$ cat config.mk
export PLATFORM = ihp-sg13g2
export DESIGN_NAME = cra_sbr_stack
export DESIGN_NICKNAME = d
export VERILOG_FILES = /design/src/rtl/cra_sbr_stack.sv
export SDC_FILE = /design/constraint.sdc
export NUM_CORES = 1
export LEC_CHECK = 0
export BUFFER_PORTS_ARGS = -buffer_cell sg13g2_buf_2
export CAP_MARGIN = 20
export CORE_ASPECT_RATIO = 1.2
export CORE_MARGIN = 20
export CORE_UTILIZATION = 42
export DETAILED_ROUTE_END_ITERATION = 7
export PLACE_DENSITY = 0.67
export SYNTH_ARGS = -nofsm -noshare
export SYNTH_HDL_FRONTEND = slang
export SYNTH_SLANG_ARGS = --single-unit
$ cat constraint.sdc
create_clock -name clk -period 1.6 [get_ports clk]
set_clock_uncertainty 0.15 [all_clocks]
set_input_delay 0.24 -clock clk [delete_from_list [all_inputs] [get_ports clk]]
set_output_delay 0.24 -clock clk [all_outputs]
set_load 0.1 [all_outputs]
$ cat src/rtl/cra_sbr_stack.sv
// Microcode CALL/RETURN subroutine stack for the CRAM address path; the top-of-stack feeds the CRA dispatch mux.
// Optional per-entry odd parity with a sticky parityErr output is enabled by defining CRA_SBR_PARITY_EN.
module cra_sbr_stack #(
  parameter int DEPTH = 16,
  parameter int AW    = 11
) (
  input  logic          clk,
  input  logic          resetN,
  input  logic          advance,
  input  logic          call,
  input  logic          force1777,
  input  logic          ret,
  input  logic [AW-1:0] pushAdr,
  input  logic          diaClear,
  input  logic [4:0]    diagIdx,
  output logic [AW-1:0] sbrRet,
  output logic [4:0]    stackAdr,
  output logic          empty,
  output logic          full,
  output logic          overflow,
  output logic          underflow,
`ifdef CRA_SBR_PARITY_EN
  output logic          parityErr,
`endif
  output logic [AW-1:0] diagData
);

  localparam int IW = (DEPTH > 1) ? $clog2(DEPTH) : 1;
  localparam int CW = 6;
  localparam logic [CW-1:0] CNT_FULL = CW'(DEPTH);

  // Requests only take effect on a committed microinstruction (advance=1);
  // a page-fail trap during a RETURN is a push and never a pop.
  logic do_push;
  logic do_pop;
  assign do_push = advance & (call | force1777);
  assign do_pop  = advance & ret & ~force1777;

  logic [CW-1:0] cnt_q, cnt_d;
  logic [AW-1:0] ret_q, ret_d;
  logic          ovf_q, ovf_d;
  logic          unf_q, unf_d;
  logic [AW-1:0] mem_q [DEPTH];

  logic          wr_en;
  logic [IW-1:0] wr_idx;
  logic          chk_en;
  logic [IW-1:0] chk_idx;
  logic [CW-1:0] cnt_m1;
  logic [CW-1:0] cnt_m2;
  logic          is_empty;
  logic          is_full;

  assign cnt_m1   = cnt_q - CW'(1);
  assign cnt_m2   = cnt_q - CW'(2);
  assign is_empty = (cnt_q == '0);
  assign is_full  = (cnt_q == CNT_FULL);

  always_comb begin
    cnt_d   = cnt_q;
    ret_d   = ret_q;
    ovf_d   = ovf_q;
    unf_d   = unf_q;
    wr_en   = 1'b0;
    wr_idx  = '0;
    chk_en  = 1'b0;
    chk_idx = '0;
    if (diaClear) begin
      cnt_d = '0;
      ret_d = '0;
      ovf_d = 1'b0;
      unf_d = 1'b0;
    end else begin
      case ({do_push, do_pop})
        2'b10: begin
          // Entry index is modulo DEPTH, so a push while full wraps onto entry 0.
          wr_en  = 1'b1;
          wr_idx = cnt_q[IW-1:0];
          ret_d  = pushAdr;
          if (is_full) ovf_d = 1'b1;
          else         cnt_d = cnt_q + CW'(1);
        end
        2'b01: begin
          if (is_empty) begin
            ret_d = '0;
            unf_d = 1'b1;
          end else begin
            cnt_d = cnt_m1;
            if (cnt_q >= CW'(2)) begin
              ret_d   = mem_q[cnt_m2[IW-1:0]];
              chk_en  = 1'b1;
              chk_idx = cnt_m2[IW-1:0];
            end else begin
              ret_d = '0;
            end
          end
        end
        2'b11: begin
          wr_en = 1'b1;
          ret_d = pushAdr;
          if (is_empty) begin
            wr_idx = '0;
            cnt_d  = CW'(1);
          end else begin
            wr_idx  = cnt_m1[IW-1:0];
            chk_en  = 1'b1;
            chk_idx = cnt_m1[IW-1:0];
          end
        end
        default: ;
      endcase
    end
  end

  always_ff @(posedge clk or negedge resetN) begin
    if (!resetN) begin
      cnt_q <= '0;
      ret_q <= '0;
      ovf_q <= 1'b0;
      unf_q <= 1'b0;
      for (int i = 0; i < DEPTH; i++) mem_q[i] <= '0;
    end else begin
      cnt_q <= cnt_d;
      ret_q <= ret_d;
      ovf_q <= ovf_d;
      unf_q <= unf_d;
      if (wr_en) mem_q[wr_idx] <= pushAdr;
    end
  end

`ifdef CRA_SBR_PARITY_EN
  function automatic logic odd_par(input logic [AW-1:0] d);
    return ~^d;
  endfunction

  logic mem_par_q [DEPTH];
  logic par_err_q;
  logic par_err_d;

  always_comb begin
    par_err_d = par_err_q;
    if (diaClear)
      par_err_d = 1'b0;
    else if (chk_en && (mem_par_q[chk_idx] != odd_par(mem_q[chk_idx])))
      par_err_d = 1'b1;
  end

  // Cleared entries hold data 0, whose odd-parity bit is 1.
  always_ff @(posedge clk or negedge resetN) begin
    if (!resetN) begin
      par_err_q <= 1'b0;
      for (int i = 0; i < DEPTH; i++) mem_par_q[i] <= 1'b1;
    end else begin
      par_err_q <= par_err_d;
      if (wr_en) mem_par_q[wr_idx] <= odd_par(pushAdr);
    end
  end

  assign parityErr = par_err_q;
`else
  logic unused_par;
  assign unused_par = chk_en ^ (^chk_idx);
`endif

  // stackAdr is 5 bits wide; at DEPTH=32 a full stack reads 0 there, while full still reports it.
  assign sbrRet    = ret_q;
  assign stackAdr  = cnt_q[4:0];
  assign empty     = is_empty;
  assign full      = is_full;
  assign overflow  = ovf_q;
  assign underflow = unf_q;
  assign diagData  = mem_q[diagIdx[IW-1:0]];

  logic unused_ok;
  assign unused_ok = ^{diagIdx, cnt_m1, cnt_m2};

endmodule
==> summary.txt, run 1 <==
Clock tree
  • Later-pin clock latency in the skew report: 0.38 ns
  • Root Buffer: buf_8
  • Clock sinks: 195
  • TritonCTS buffer count: 49
  • CTS tree: built
  • H-tree levels: 5
  • Clock Pin Slew Worst Setup and Hold Paths: 0.03 ns
  • Deepest clock path buffer count: 3

Final layout
  • FILL cells: 2332
  • Utilization after layout: 53.33%
  • Area Growth Syn to Fin: 25.01%
  • # diodes: 0
  • Seq. cell area: 9673 um2
  • Fin nets: 1089
  • Multi-input gate area: 9317 um2
  • Share of cells above drive strength 1: 28.96%

Power
  • Seq pwr share: 52.2%
  • Comb pwr share: 19.2%
  • Peak supply drop: 0.008521 V
  • Lkg Pwr: 1576 nW
  • Switching power: 3.198 mW
  • Pint: 12.47 mW
  • Final Power: 15.67 mW
  • Cell Pwr Density: 635.4 nW/um2
  • Clk pwr share: 28.7%
  • Switching part of the total: 20.41%

Drt
  • DRT iter0 DRCs: 390
  • Metal2 wire length: 23240 um
  • Antenna viol nets, final: 0
  • TritonRoute pass-1 iters: 4
  • DRC Markers: 0
  • Vias/cell: 7.150
  • Metal4 routed WL: 1130 um
  • Via count: 7629
  • Wire per inst: 40.99 um
  • DRT Wirelength: 43730 um
  • Metal3 Wirelength: 19360 um

Place
  • HPWL after DPL: 31740 um
  • Routability congestion estimate from global placement: 0.5037
  • Port buffer count: 52

Floorplan
  • N_taps: 0
  • Num rows: 62
  • I/O pin count: 54
  • Die Span Y: 277.4 um
  • Starting Density: 42.66%
  • Area of the die: 65970 um2
  • Core ar.: 46230 um2
  • Die W: 237.8 um

Global route
  • Vias in the first global route: 8138
  • GRT Util Overall: 8.748%
  • First-pass GRT wire length: 64560 um
  • GRT overflow: 0
  • Largest net degree at the start of global routing: 17
  • Initial antenna violation count: 0

Setup path
  • Setup CP Type: reg2reg
  • Critical Path AT: 1.73 ns
  • CP endpoint kind: flip-flop
  • CP max stage cell: dfrbpq_2
  • Top delay family on crit path: simple AND/OR/NAND/NOR gates
  • Worst path max stage delay: 0.20 ns
  • CP Cell Sequence: nor4_2, nand2_2, buf_2, a21oi_2, nand2_2, nor4_2, buf_4, mux2_1
  • Worst Path Required: 1.70 ns
  • Startpoint Class: flip-flop
  • Worst-path fanout max: 4
  • WP buf/inv: 2

Logic synthesis
  • Cell taking the most area after synthesis: dfrbpq_1
  • Yosys cell types: 35
  • Seq/Total Area, Yosys: 48.43%
  • Top FF cell, synth: dfrbpq_1
  • Post-Syn Area: 19720 um2
  • Synth area leaders: dfrbpq_1 (48%), mux4_1 (19%), mux2_1 (17%)
  • Synth Instances: 802
  • Warnings from Yosys: 1
  • Top-count cell post-synth: dfrbpq_1
  • Seq cells post-synth: 195
  • Syn nets: 825
  • Share of Yosys cell area claimed by the top area cell type: 48.43%
  • Syn Area/Cell: 24.59 um2
  • Synth cell count leaders: dfrbpq_1 (195), mux2_1 (189), mux4_1 (99)

Timing
  • Tmin final: 1.637 ns
  • Tcrit/Tclk final: 102.3%
  • Max-fanout violation count: 1
  • Count of final hold-check violations: 0
  • Worst hold slack: 0.09508 ns
  • Fin worst setup slack: -0.03659 ns
  • RSZ-0062 raised after global routing: true
  • Relative slew slack: 89.63%
  • Worst Tran Pin Value: 0.2601 ns
  • Slew Viols, Final: 0
  • TNS Setup: -0.2834 ns
  • Finish-stage setup viols: 31
  • Fmax: 611.0 MHz

Run status
  • Outcome: complete, but fails checks
  • Failing checks: max-fanout violations, negative setup slack

Run
  • Maxcap violations: 0

Min path
  • Worst hold path class: in2reg
[per-layer routing]
| layer | track usage, % | share of wire [%] |
|---|---|---|
| Metal2 | 21.93 | 53 |
| Metal3 | 13.93 | 44 |
| Metal4 | 0.03980 | 2.6 |
| Metal5 | 0 | 0.0069 |
[layout by cell type (no fill, tap or decap), drive strengths merged]
master	count
or2	9
nor3	5
mux2	189
nor4	5
nand2	25
and2	13
o21ai	34
and3	2
nand4	1
nor2	37
or3	3
inv	12
nor2b	4
a21oi	49
dfrbpq	195
a22oi	8
mux4	99
a221oi	2
nand2b	5
or4	2
dlygate4sd3	9
buf	345
nand3	5
nand3b	4
a21o	3
and4	2
[power groups by stage]
stage          clock network (mW)  logic [mW]  registers, mW
2_1_floorplan                   0        1.95           8.12
3_3_place_gp                    0        2.86           8.16
3_5_place_dp                    0        2.88           8.19
4_1_cts                      4.50        2.98           8.14
5_1_grt                      4.69        3.18           8.24
6_report                     4.49        3.01           8.17
[repair_timing]
| action | CTS | global route |
|---|---|---|
| hold endpoints to repair | 25 | 0 |
| setup buffers | 16 | 23 |
| pin swaps | 14 | 10 |
| hold buffers | 9 | 0 |
| gates resized for setup | 76 | 72 |
| setup endpoints to repair | 186 | 205 |
[final timing paths]
path                       depth (start not counted)  slack [ns]                  start                      to
max                                                8       -0.04   cnt_q[2]$_DFFE_PN0P_  mem_q[171]$_DFFE_PN0P_
min                                                5         0.1             pushAdr[6]   sbrRet[6]$_DFFE_PN0P_
max reg2reg                                        8       -0.04   cnt_q[2]$_DFFE_PN0P_  mem_q[171]$_DFFE_PN0P_
min reg2reg                                        2        0.13  underflow$_DFFE_PN0P_   underflow$_DFFE_PN0P_
max in group asynchronous                          4        0.45                 resetN  mem_q[141]$_DFFE_PN0P_
min in group asynchronous                          2        0.37                 resetN   mem_q[93]$_DFFE_PN0P_
[worst register-to-register path, stage by stage, from the launching register on]
cell	delay [ns]
dfrbpq_2	0.20
nor4_2	0.19
nand2_2	0.12
buf_2	0.11
a21oi_2	0.11
nand2_2	0.07
nor4_2	0.20
buf_4	0.19
mux2_1	0.17
[flip-flops by register name, indices dropped and copies added, names as in the netlist]
signal / cells
mem_q: 176
underflow: 1
cnt_q: 6
overflow: 1
sbrRet: 11
[through the flow]
step / cells / setup slack [ns] / cell area [um2]
CTS: 1045 / -0.05383 / 24250
detailed placement: 968 / -0.2094 / 22060
floorplan: 802 / 0.008335 / 19840
global route: 1067 / -0.1171 / 24660
global placement: 968 / -0.2166 / 22060
finish: 1067 / -0.03659 / 24660
[final cells by class]
class                      instances  area share, %
timing repair buffer             305          16.56
sequential                       195          39.23
clock inverter                     3        0.06623
inverter                           9         0.2575
clock buffer                      49          6.100
multi-input combinational        506          37.79
[kinds of logic after synthesis]
logic type | after synthesis | synth area share [%]
multiplexers | 288 | 36.51
flip-flops | 195 | 48.43
AND/OR/NAND/NOR | 122 | 5.630
buffers and inverters | 101 | 4.802
AO/OA/AOI/OAI | 96 | 4.626
(Power assumes the default switching activity.)
==> inputs of run 2 (changes only) <==
--- a/config.mk
+++ b/config.mk
@@ -12,6 +12,7 @@
 export CORE_UTILIZATION = 42
 export DETAILED_ROUTE_END_ITERATION = 7
 export PLACE_DENSITY = 0.67
+export RECOVER_POWER = 25
 export SYNTH_ARGS = -nofsm -noshare
 export SYNTH_HDL_FRONTEND = slang
 export SYNTH_SLANG_ARGS = --single-unit
==> run 2 against run 1 <==
Compared with the run above: the flow still finishes with violations (max-fanout violations, negative setup slack); setup slack gained 0.012 ns; sequential power is essentially flat; worst hold slack lost 0.0033 ns; sequential share of layout area grew 0.12 points; cell area shrank 0.31%; register-to-register slack is essentially flat; count of clock-buffer cells in the layout is the same; fmax grew 0.72%; global-route usage is the same; critical endpoint is now mem_q[170]$_DFFE_PN0P_; largest cell class unchanged; largest power group unchanged.
==> summary.txt, run 2 (same netlist as run 1, synthesis figures left out) <==
Run status
  • Outcome: complete, but fails checks
  • Failing checks: max-fanout violations, negative setup slack

Final layout
  • Leading cell type in the layout, fill and taps excluded: mux2_1
  • # diodes: 0 (unchanged)
  • Fin nets: 1089 (unchanged)
  • Max reg flops: 176 (unchanged)
  • Top reg by flops: mem_q
  • Share of cells above drive strength 1: 28.02% (-0.94 points)
  • Utilization after layout: 53.17% (-0.16 points)
  • Most frequent cells in the layout: mux2_1 (189), buf_1 (147), dfrbpq_1 (129), mux4_1 (99), buf_8 (82)
  • Area Growth Syn to Fin: 24.63%

Drt
  • Vias/cell: 7.153 (about the same)
  • Via count: 7632 (+0.039%)
  • TritonRoute pass-1 iters: 4 (unchanged)
  • Wire per inst: 40.94 um (-0.11%)
  • Antenna viol nets, final: 0 (unchanged)
  • DRT iter0 DRCs: 398 (+2.1%)
  • DRC Markers: 0 (unchanged)
  • DRT Wirelength: 43680 um (-0.11%)

Setup path
  • Startpoint Class: flip-flop
  • Worst-path fanout max: 4 (unchanged)
  • Setup CP Type: reg2reg
  • CP endpoint kind: flip-flop
  • Worst r2r dst: mem_q[170]$_DFFE_PN0P_
  • Critical Path AT: 1.73 ns (about the same)
  • Worst Setup EP: mem_q[170]$_DFFE_PN0P_
  • Worst Path Required: 1.70 ns (about the same)
  • R2r worst-path depth: 8 (unchanged)
  • Setup slack, reg-to-reg: -0.02 ns (about the same)
  • Reg2reg start: cnt_q[2]$_DFFE_PN0P_
  • CP Launch Point: cnt_q[2]$_DFFE_PN0P_

Power
  • Cell Pwr Density: 636.6 nW/um2 (+0.19%)
  • Seq pwr share: 52.2% (about the same)
  • Peak supply drop: 0.008536 V (+0.17%)
  • Pint: 12.46 mW (about the same)
  • Comb pwr share: 19.1% (about the same)
  • Final Power: 15.65 mW (-0.12%)
  • Switching power: 3.189 mW (-0.29%)
  • Switching part of the total: 20.38% (-0.035 points)
  • Lkg Pwr: 1576 nW (about the same)
  • Clk pwr share: 28.7% (about the same)

Floorplan
  • Num rows: 62 (unchanged)
  • N_taps: 0 (unchanged)
  • Die W: 237.8 um (unchanged)
  • Core ar.: 46230 um2 (unchanged)
  • Area of the die: 65970 um2 (unchanged)
  • Die Span Y: 277.4 um (unchanged)
  • I/O pin count: 54 (unchanged)
  • Starting Density: 42.66% (unchanged)

Timing
  • TNS Setup: -0.1868 ns (+0.09663 ns)
  • Worst Tran Pin Value: 0.2744 ns (+0.01431 ns)
  • Max-fanout violation count: 1 (unchanged)
  • Fin worst setup slack: -0.02488 ns (+0.01170 ns)
  • Slew Viols, Final: 0 (unchanged)
  • Relative slew slack: 89.06% (-0.57 points)
  • Finish-stage setup viols: 23 (-26%)
  • Tcrit/Tclk final: 101.6% (-0.73 points)
  • Count of final hold-check violations: 0 (unchanged)
  • Tmin final: 1.625 ns (-0.01170 ns)
  • RSZ-0062 raised after global routing: true
  • Fmax: 615.4 MHz (+0.72%)

Global route
  • Largest net degree at the start of global routing: 17 (unchanged)
  • GRT overflow: 0 (unchanged)
  • Initial antenna violation count: 0 (unchanged)
  • First-pass GRT wire length: 64560 um (unchanged)
  • GRT Util Overall: 8.748% (unchanged)
  • Vias in the first global route: 8138 (unchanged)

Clock tree
  • Clock Pin Slew Worst Setup and Hold Paths: 0.03 ns (about the same)
  • CTS tree: built
  • Deepest clock path buffer count: 3 (unchanged)
  • Root Buffer: buf_8
  • Clock sinks: 195 (unchanged)
  • Later-pin clock latency in the skew report: 0.38 ns (about the same)
  • TritonCTS buffer count: 49 (unchanged)
  • H-tree levels: 5 (unchanged)

Min path
  • Worst hold path class: in2reg

Place
  • HPWL after DPL: 31740 um (unchanged)
  • Port buffer count: 52 (unchanged)
  • Routability congestion estimate from global placement: 0.5037 (unchanged)

Run
  • Maxcap violations: 0 (unchanged)
[run 2: changes by cell type in the layout (fill, tap and decap cells not counted)]
cell   delta
buf_8     -4
buf_2     -6
buf_1    +10
[run 2: power by group through the flow]
stage	logic, mW	clock network, mW	registers (mW)
4_1_cts	2.98	4.50	8.14
3_5_place_dp	2.88	0	8.19
3_3_place_gp	2.86	0	8.16
2_1_floorplan	1.95	0	8.12
5_1_grt	3.17	4.69	8.24
6_report	2.99	4.48	8.17
[run 2: area by class of cell]
| class | count | area [um2] |
|---|---|---|
| Fill cell | 2344 | 21650 |
| Inverter | 9 | 63.50 |
| Sequential cell | 195 | 9673 |
| Clock inverter | 3 | 16.33 |
| Clock buffer | 49 | 1504 |
| Timing Repair Buffer | 305 | 4008 |
| Multi-Input combinational cell | 506 | 9317 |
[run 2: how the worst min path moves through the flow]
stage / from / end / slack (ns) / depth (start not counted)
floorplan: mem_q[21]$_DFFE_PN0P_ / mem_q[21]$_DFFE_PN0P_ / 0.16 / 1
global placement: underflow$_DFFE_PN0P_ / underflow$_DFFE_PN0P_ / 0.12 / 2
detailed placement: underflow$_DFFE_PN0P_ / underflow$_DFFE_PN0P_ / 0.12 / 2
CTS: pushAdr[6] / mem_q[61]$_DFFE_PN0P_ / 0.08 / 3
global route: pushAdr[6] / sbrRet[6]$_DFFE_PN0P_ / 0.1 / 5
finish: pushAdr[6] / sbrRet[6]$_DFFE_PN0P_ / 0.09 / 5
[run 2: metal layers]
metal   GRT usage [%]  vias to the layer above  wire length, um
Metal2          21.93                     3654            22690
Metal1              -                     3809                -
Metal3          13.93                      169            19360
Metal5              0                        -                0
Metal4        0.03980                        0             1633
[run 2: stage by stage]
step | setup WS [ns] | area (um2) | std cells | hold WS, ns
2_1_floorplan | 0.008335 | 19840 | 802 | 0.1584
3_5_place_dp | -0.2094 | 22060 | 968 | 0.1243
6_report | -0.02488 | 24580 | 1067 | 0.09183
4_1_cts | -0.05383 | 24250 | 1045 | 0.07855
3_3_place_gp | -0.2166 | 22060 | 968 | 0.1213
5_1_grt | -0.1171 | 24580 | 1067 | 0.09501
[run 2: critical path: stages (launching register included)]
cell      delay, ns
dfrbpq_2       0.20
nor4_2         0.19
nand2_2        0.11
buf_2          0.11
a21oi_2        0.10
nand2_2        0.07
nor4_2         0.20
buf_4          0.19
mux2_1         0.17
[run 2: what timing repair did]
action | CTS | global route
endpoints found under the setup margin | 186 | 205
pin swaps | 14 | 10
hold endpoints to repair | 25 | 0
resized for setup | 76 | 72
hold buffers | 9 | 0
setup buffers | 16 | 23
==> inputs of run 3 (changes only) <==
==> config.mk (replaced) <==
export PLATFORM = ihp-sg13g2
export DESIGN_NAME = cra_sbr_stack
export DESIGN_NICKNAME = d
export VERILOG_FILES = /design/src/rtl/cra_sbr_stack.sv
export SDC_FILE = /design/constraint.sdc
export NUM_CORES = 1
export LEC_CHECK = 0
export CAP_MARGIN = 20
export CORE_ASPECT_RATIO = 1.2
export CORE_MARGIN = 20
export CORE_UTILIZATION = 57
export DETAILED_ROUTE_END_ITERATION = 7
export DONT_BUFFER_PORTS = 1
export PLACE_DENSITY = 0.83
export RECOVER_POWER = 25
export SKIP_LAST_GASP = 1
export SYNTH_ARGS = -nofsm -noshare
export SYNTH_HDL_FRONTEND = slang
export SYNTH_SLANG_ARGS = --single-unit
==> run 3 against run 2 <==
Compared with the run above: the flow finishes with violations (negative hold slack, max-fanout violations, negative setup slack); fmax is 8.5% lower; critical path depth rose by 1; largest cell class unchanged; critical endpoint is now mem_q[119]$_DFFE_PN0P_; cell area decreased by 5.7%; largest power group unchanged; clock power hardly changed.
==> summary.txt, run 3 (same netlist as run 1, synthesis figures left out) <==
Setup path
  • Worst-path fanout max: 6 (+2)
  • Setup CP Type: reg2reg
  • Reg2reg start: cnt_q[2]$_DFFE_PN0P_
  • CP endpoint kind: flip-flop
  • R2r worst-path depth: 9 (+1)
  • Worst Path Required: 1.70 ns (about the same)
  • Setup slack, reg-to-reg: -0.18 ns (-0.15 ns)
  • Startpoint Class: flip-flop
  • Critical Path AT: 1.88 ns (+0.15 ns)
  • Worst r2r dst: mem_q[119]$_DFFE_PN0P_

Floorplan
  • I/O pin count: 54 (unchanged)
  • Die Span Y: 243.8 um (-12%)
  • Starting Density: 58.11% (+15 points)
  • Core ar.: 33950 um2 (-27%)
  • Die W: 209.8 um (-12%)
  • Area of the die: 51150 um2 (-22%)
  • N_taps: 0 (unchanged)
  • Num rows: 53 (-15%)

Timing
  • Count of final hold-check violations: 137 (+137)
  • Slew Viols, Final: 0 (unchanged)
  • Worst hold slack: -0.1203 ns (-0.2121 ns)
  • Tmin final: 1.776 ns (+0.1515 ns)
  • Finish-stage setup viols: 177 (+670%)
  • Fin worst setup slack: -0.1764 ns (-0.1515 ns)
  • Max-fanout violation count: 2 (+1)
  • TNS Setup: -14.18 ns (-13.99 ns)
  • Fmax: 562.9 MHz (-8.5%)
  • Worst Tran Pin Value: 0.4981 ns (+0.2237 ns)
  • RSZ-0062 raised after global routing: true
  • Relative slew slack: 80.13% (-8.9 points)
  • Tcrit/Tclk final: 111.0% (+9.5 points)

Power
  • Clk pwr share: 29.3% (+0.6 points)
  • Comb pwr share: 17.1% (-2.0 points)
  • Lkg Pwr: 904.2 nW (-43%)
  • Cell Pwr Density: 661.4 nW/um2 (+3.9%)
  • Switching part of the total: 20.33% (-0.050 points)
  • Seq pwr share: 53.6% (+1.4 points)
  • Switching power: 3.117 mW (-2.3%)
  • Pint: 12.22 mW (-1.9%)
  • Peak supply drop: 0.009650 V (+13%)
  • Final Power: 15.33 mW (-2.0%)

Clock tree
  • H-tree levels: 5 (unchanged)
  • Root Buffer: buf_8
  • CTS tree: built
  • TritonCTS buffer count: 49 (unchanged)
  • Clock sinks: 195 (unchanged)
  • Clock Pin Slew Worst Setup and Hold Paths: 0.03 ns (about the same)
  • Later-pin clock latency in the skew report: 0.37 ns (about the same)
  • Deepest clock path buffer count: 3 (unchanged)

Min path
  • Worst hold path class: in2async

Global route
  • Largest net degree at the start of global routing: 167 (+150)
  • Initial antenna violation count: 0 (unchanged)
  • GRT Util Overall: 10.80% (+2.0 points)
  • First-pass GRT wire length: 61770 um (-4.3%)
  • Vias in the first global route: 7714 (-5.2%)
  • GRT overflow: 0 (unchanged)

Drt
  • Via count: 8077 (+5.8%)
  • Vias/cell: 8.396 (+17%)
  • DRT Wirelength: 44530 um (+1.9%)
  • DRT iter0 DRCs: 693 (+74%)
  • DRC Markers: 0 (unchanged)
  • TritonRoute pass-1 iters: 4 (unchanged)
  • Antenna viol nets, final: 0 (unchanged)
  • Wire per inst: 46.28 um (+13%)

Place
  • Routability congestion estimate from global placement: 0.5204 (+3.3%)
  • Cell Count Post-Placement: 834 (-14%)
  • HPWL after DPL: 26530 um (-16%)
  • Port buffer count: 0 (-100%)
  • Pre-CTS setup slack: -0.1937 ns (+0.01571 ns)

Final layout
  • Final cell count without fillers: 962 (-9.8%)
  • Seq. cell area: 9591 um2 (-0.84%)
  • # diodes: 0 (unchanged)
  • Top reg by flops: mem_q
  • FILL cells: 1284 (-45%)
  • Area Growth Syn to Fin: 17.53%
  • Most frequent cells in the layout: mux2_1 (189), dfrbpq_1 (174), mux4_1 (99), buf_1 (85), buf_8 (80)
  • Share of cells above drive strength 1: 20.89% (-7.1 points)
  • Max reg flops: 176 (unchanged)
  • Multi-input gate area: 9301 um2 (-0.18%)
  • Fin nets: 984 (-9.6%)
  • Leading cell type in the layout, fill and taps excluded: mux2_1

Run
  • Maxcap violations: 0 (unchanged)

Run status
  • Outcome: complete, but fails checks
  • Failing checks: negative hold slack, max-fanout violations, negative setup slack
==> run 3: stage by stage <==
stage                     instance area [um2]  utilization (%)
after detailed placement                20210            59.53
after global routing                    23180            68.29
after CTS                               22300            65.70
after global placement                  20210            59.53
final                                   23180            68.29
after floorplan                         19840                -
==> run 3: critical path, stage by stage, from the launching register on <==
cell and delay [ns]:
dfrbpq_2 0.22, buf_2 0.11, or4_1 0.22, nor3_2 0.09, a22oi_1 0.14, buf_1 0.12
or2_1 0.15, nor2_2 0.11, buf_4 0.16, mux2_1 0.18
==> run 3: how the worst max path moves through the flow <==
stage	start	endpoint	slack, ns	cells past startpoint
after global routing	cnt_q[1]$_DFFE_PN0P_	mem_q[119]$_DFFE_PN0P_	-0.25	9
after detailed placement	cnt_q[2]$_DFFE_PN0P_	mem_q[86]$_DFFE_PN0P_	-0.19	7
after global placement	cnt_q[2]$_DFFE_PN0P_	mem_q[85]$_DFFE_PN0P_	-0.12	7
after CTS	cnt_q[2]$_DFFE_PN0P_	mem_q[16]$_DFFE_PN0P_	-0.03	8
final	cnt_q[2]$_DFFE_PN0P_	mem_q[119]$_DFFE_PN0P_	-0.18	9
after floorplan	force1777	mem_q[122]$_DFFE_PN0P_	0.008	9
==> run 3: per-layer routing <==
layer   global-route usage [%]  wire length [um]  vias up
Metal1                       -                 -     3594
Metal2                   28.08             22180     3990
Metal3                   16.12             18610      489
Metal4                  0.5400              3689        4
Metal5                       0                46        -
==> run 3: layout make-up <==
type	instances	share of cell area (%)
sequential	195	41.37
inverter	9	0.2818
multi-input combinational	506	40.12
clock buffer	49	6.488
clock inverter	3	0.07044
timing repair buffer	200	11.67
==> run 3: power groups by stage <==
stage	logic [mW]	clock network [mW]	registers, mW
2_1_floorplan	1.95	0	8.12
3_3_place_gp	2.24	0	8.16
3_5_place_dp	2.28	0	8.23
4_1_cts	2.44	4.47	8.19
5_1_grt	2.74	4.68	8.28
6_report	2.62	4.50	8.22
==> run 3: what timing repair did <==
item,4_1_cts,5_1_grt
hold endpoints to repair,214,18
cloned,0,0
pin swaps,9,23
setup buffers,9,21
setup endpoints to repair,189,202
hold buffers,18,3
gates resized for setup,36,85
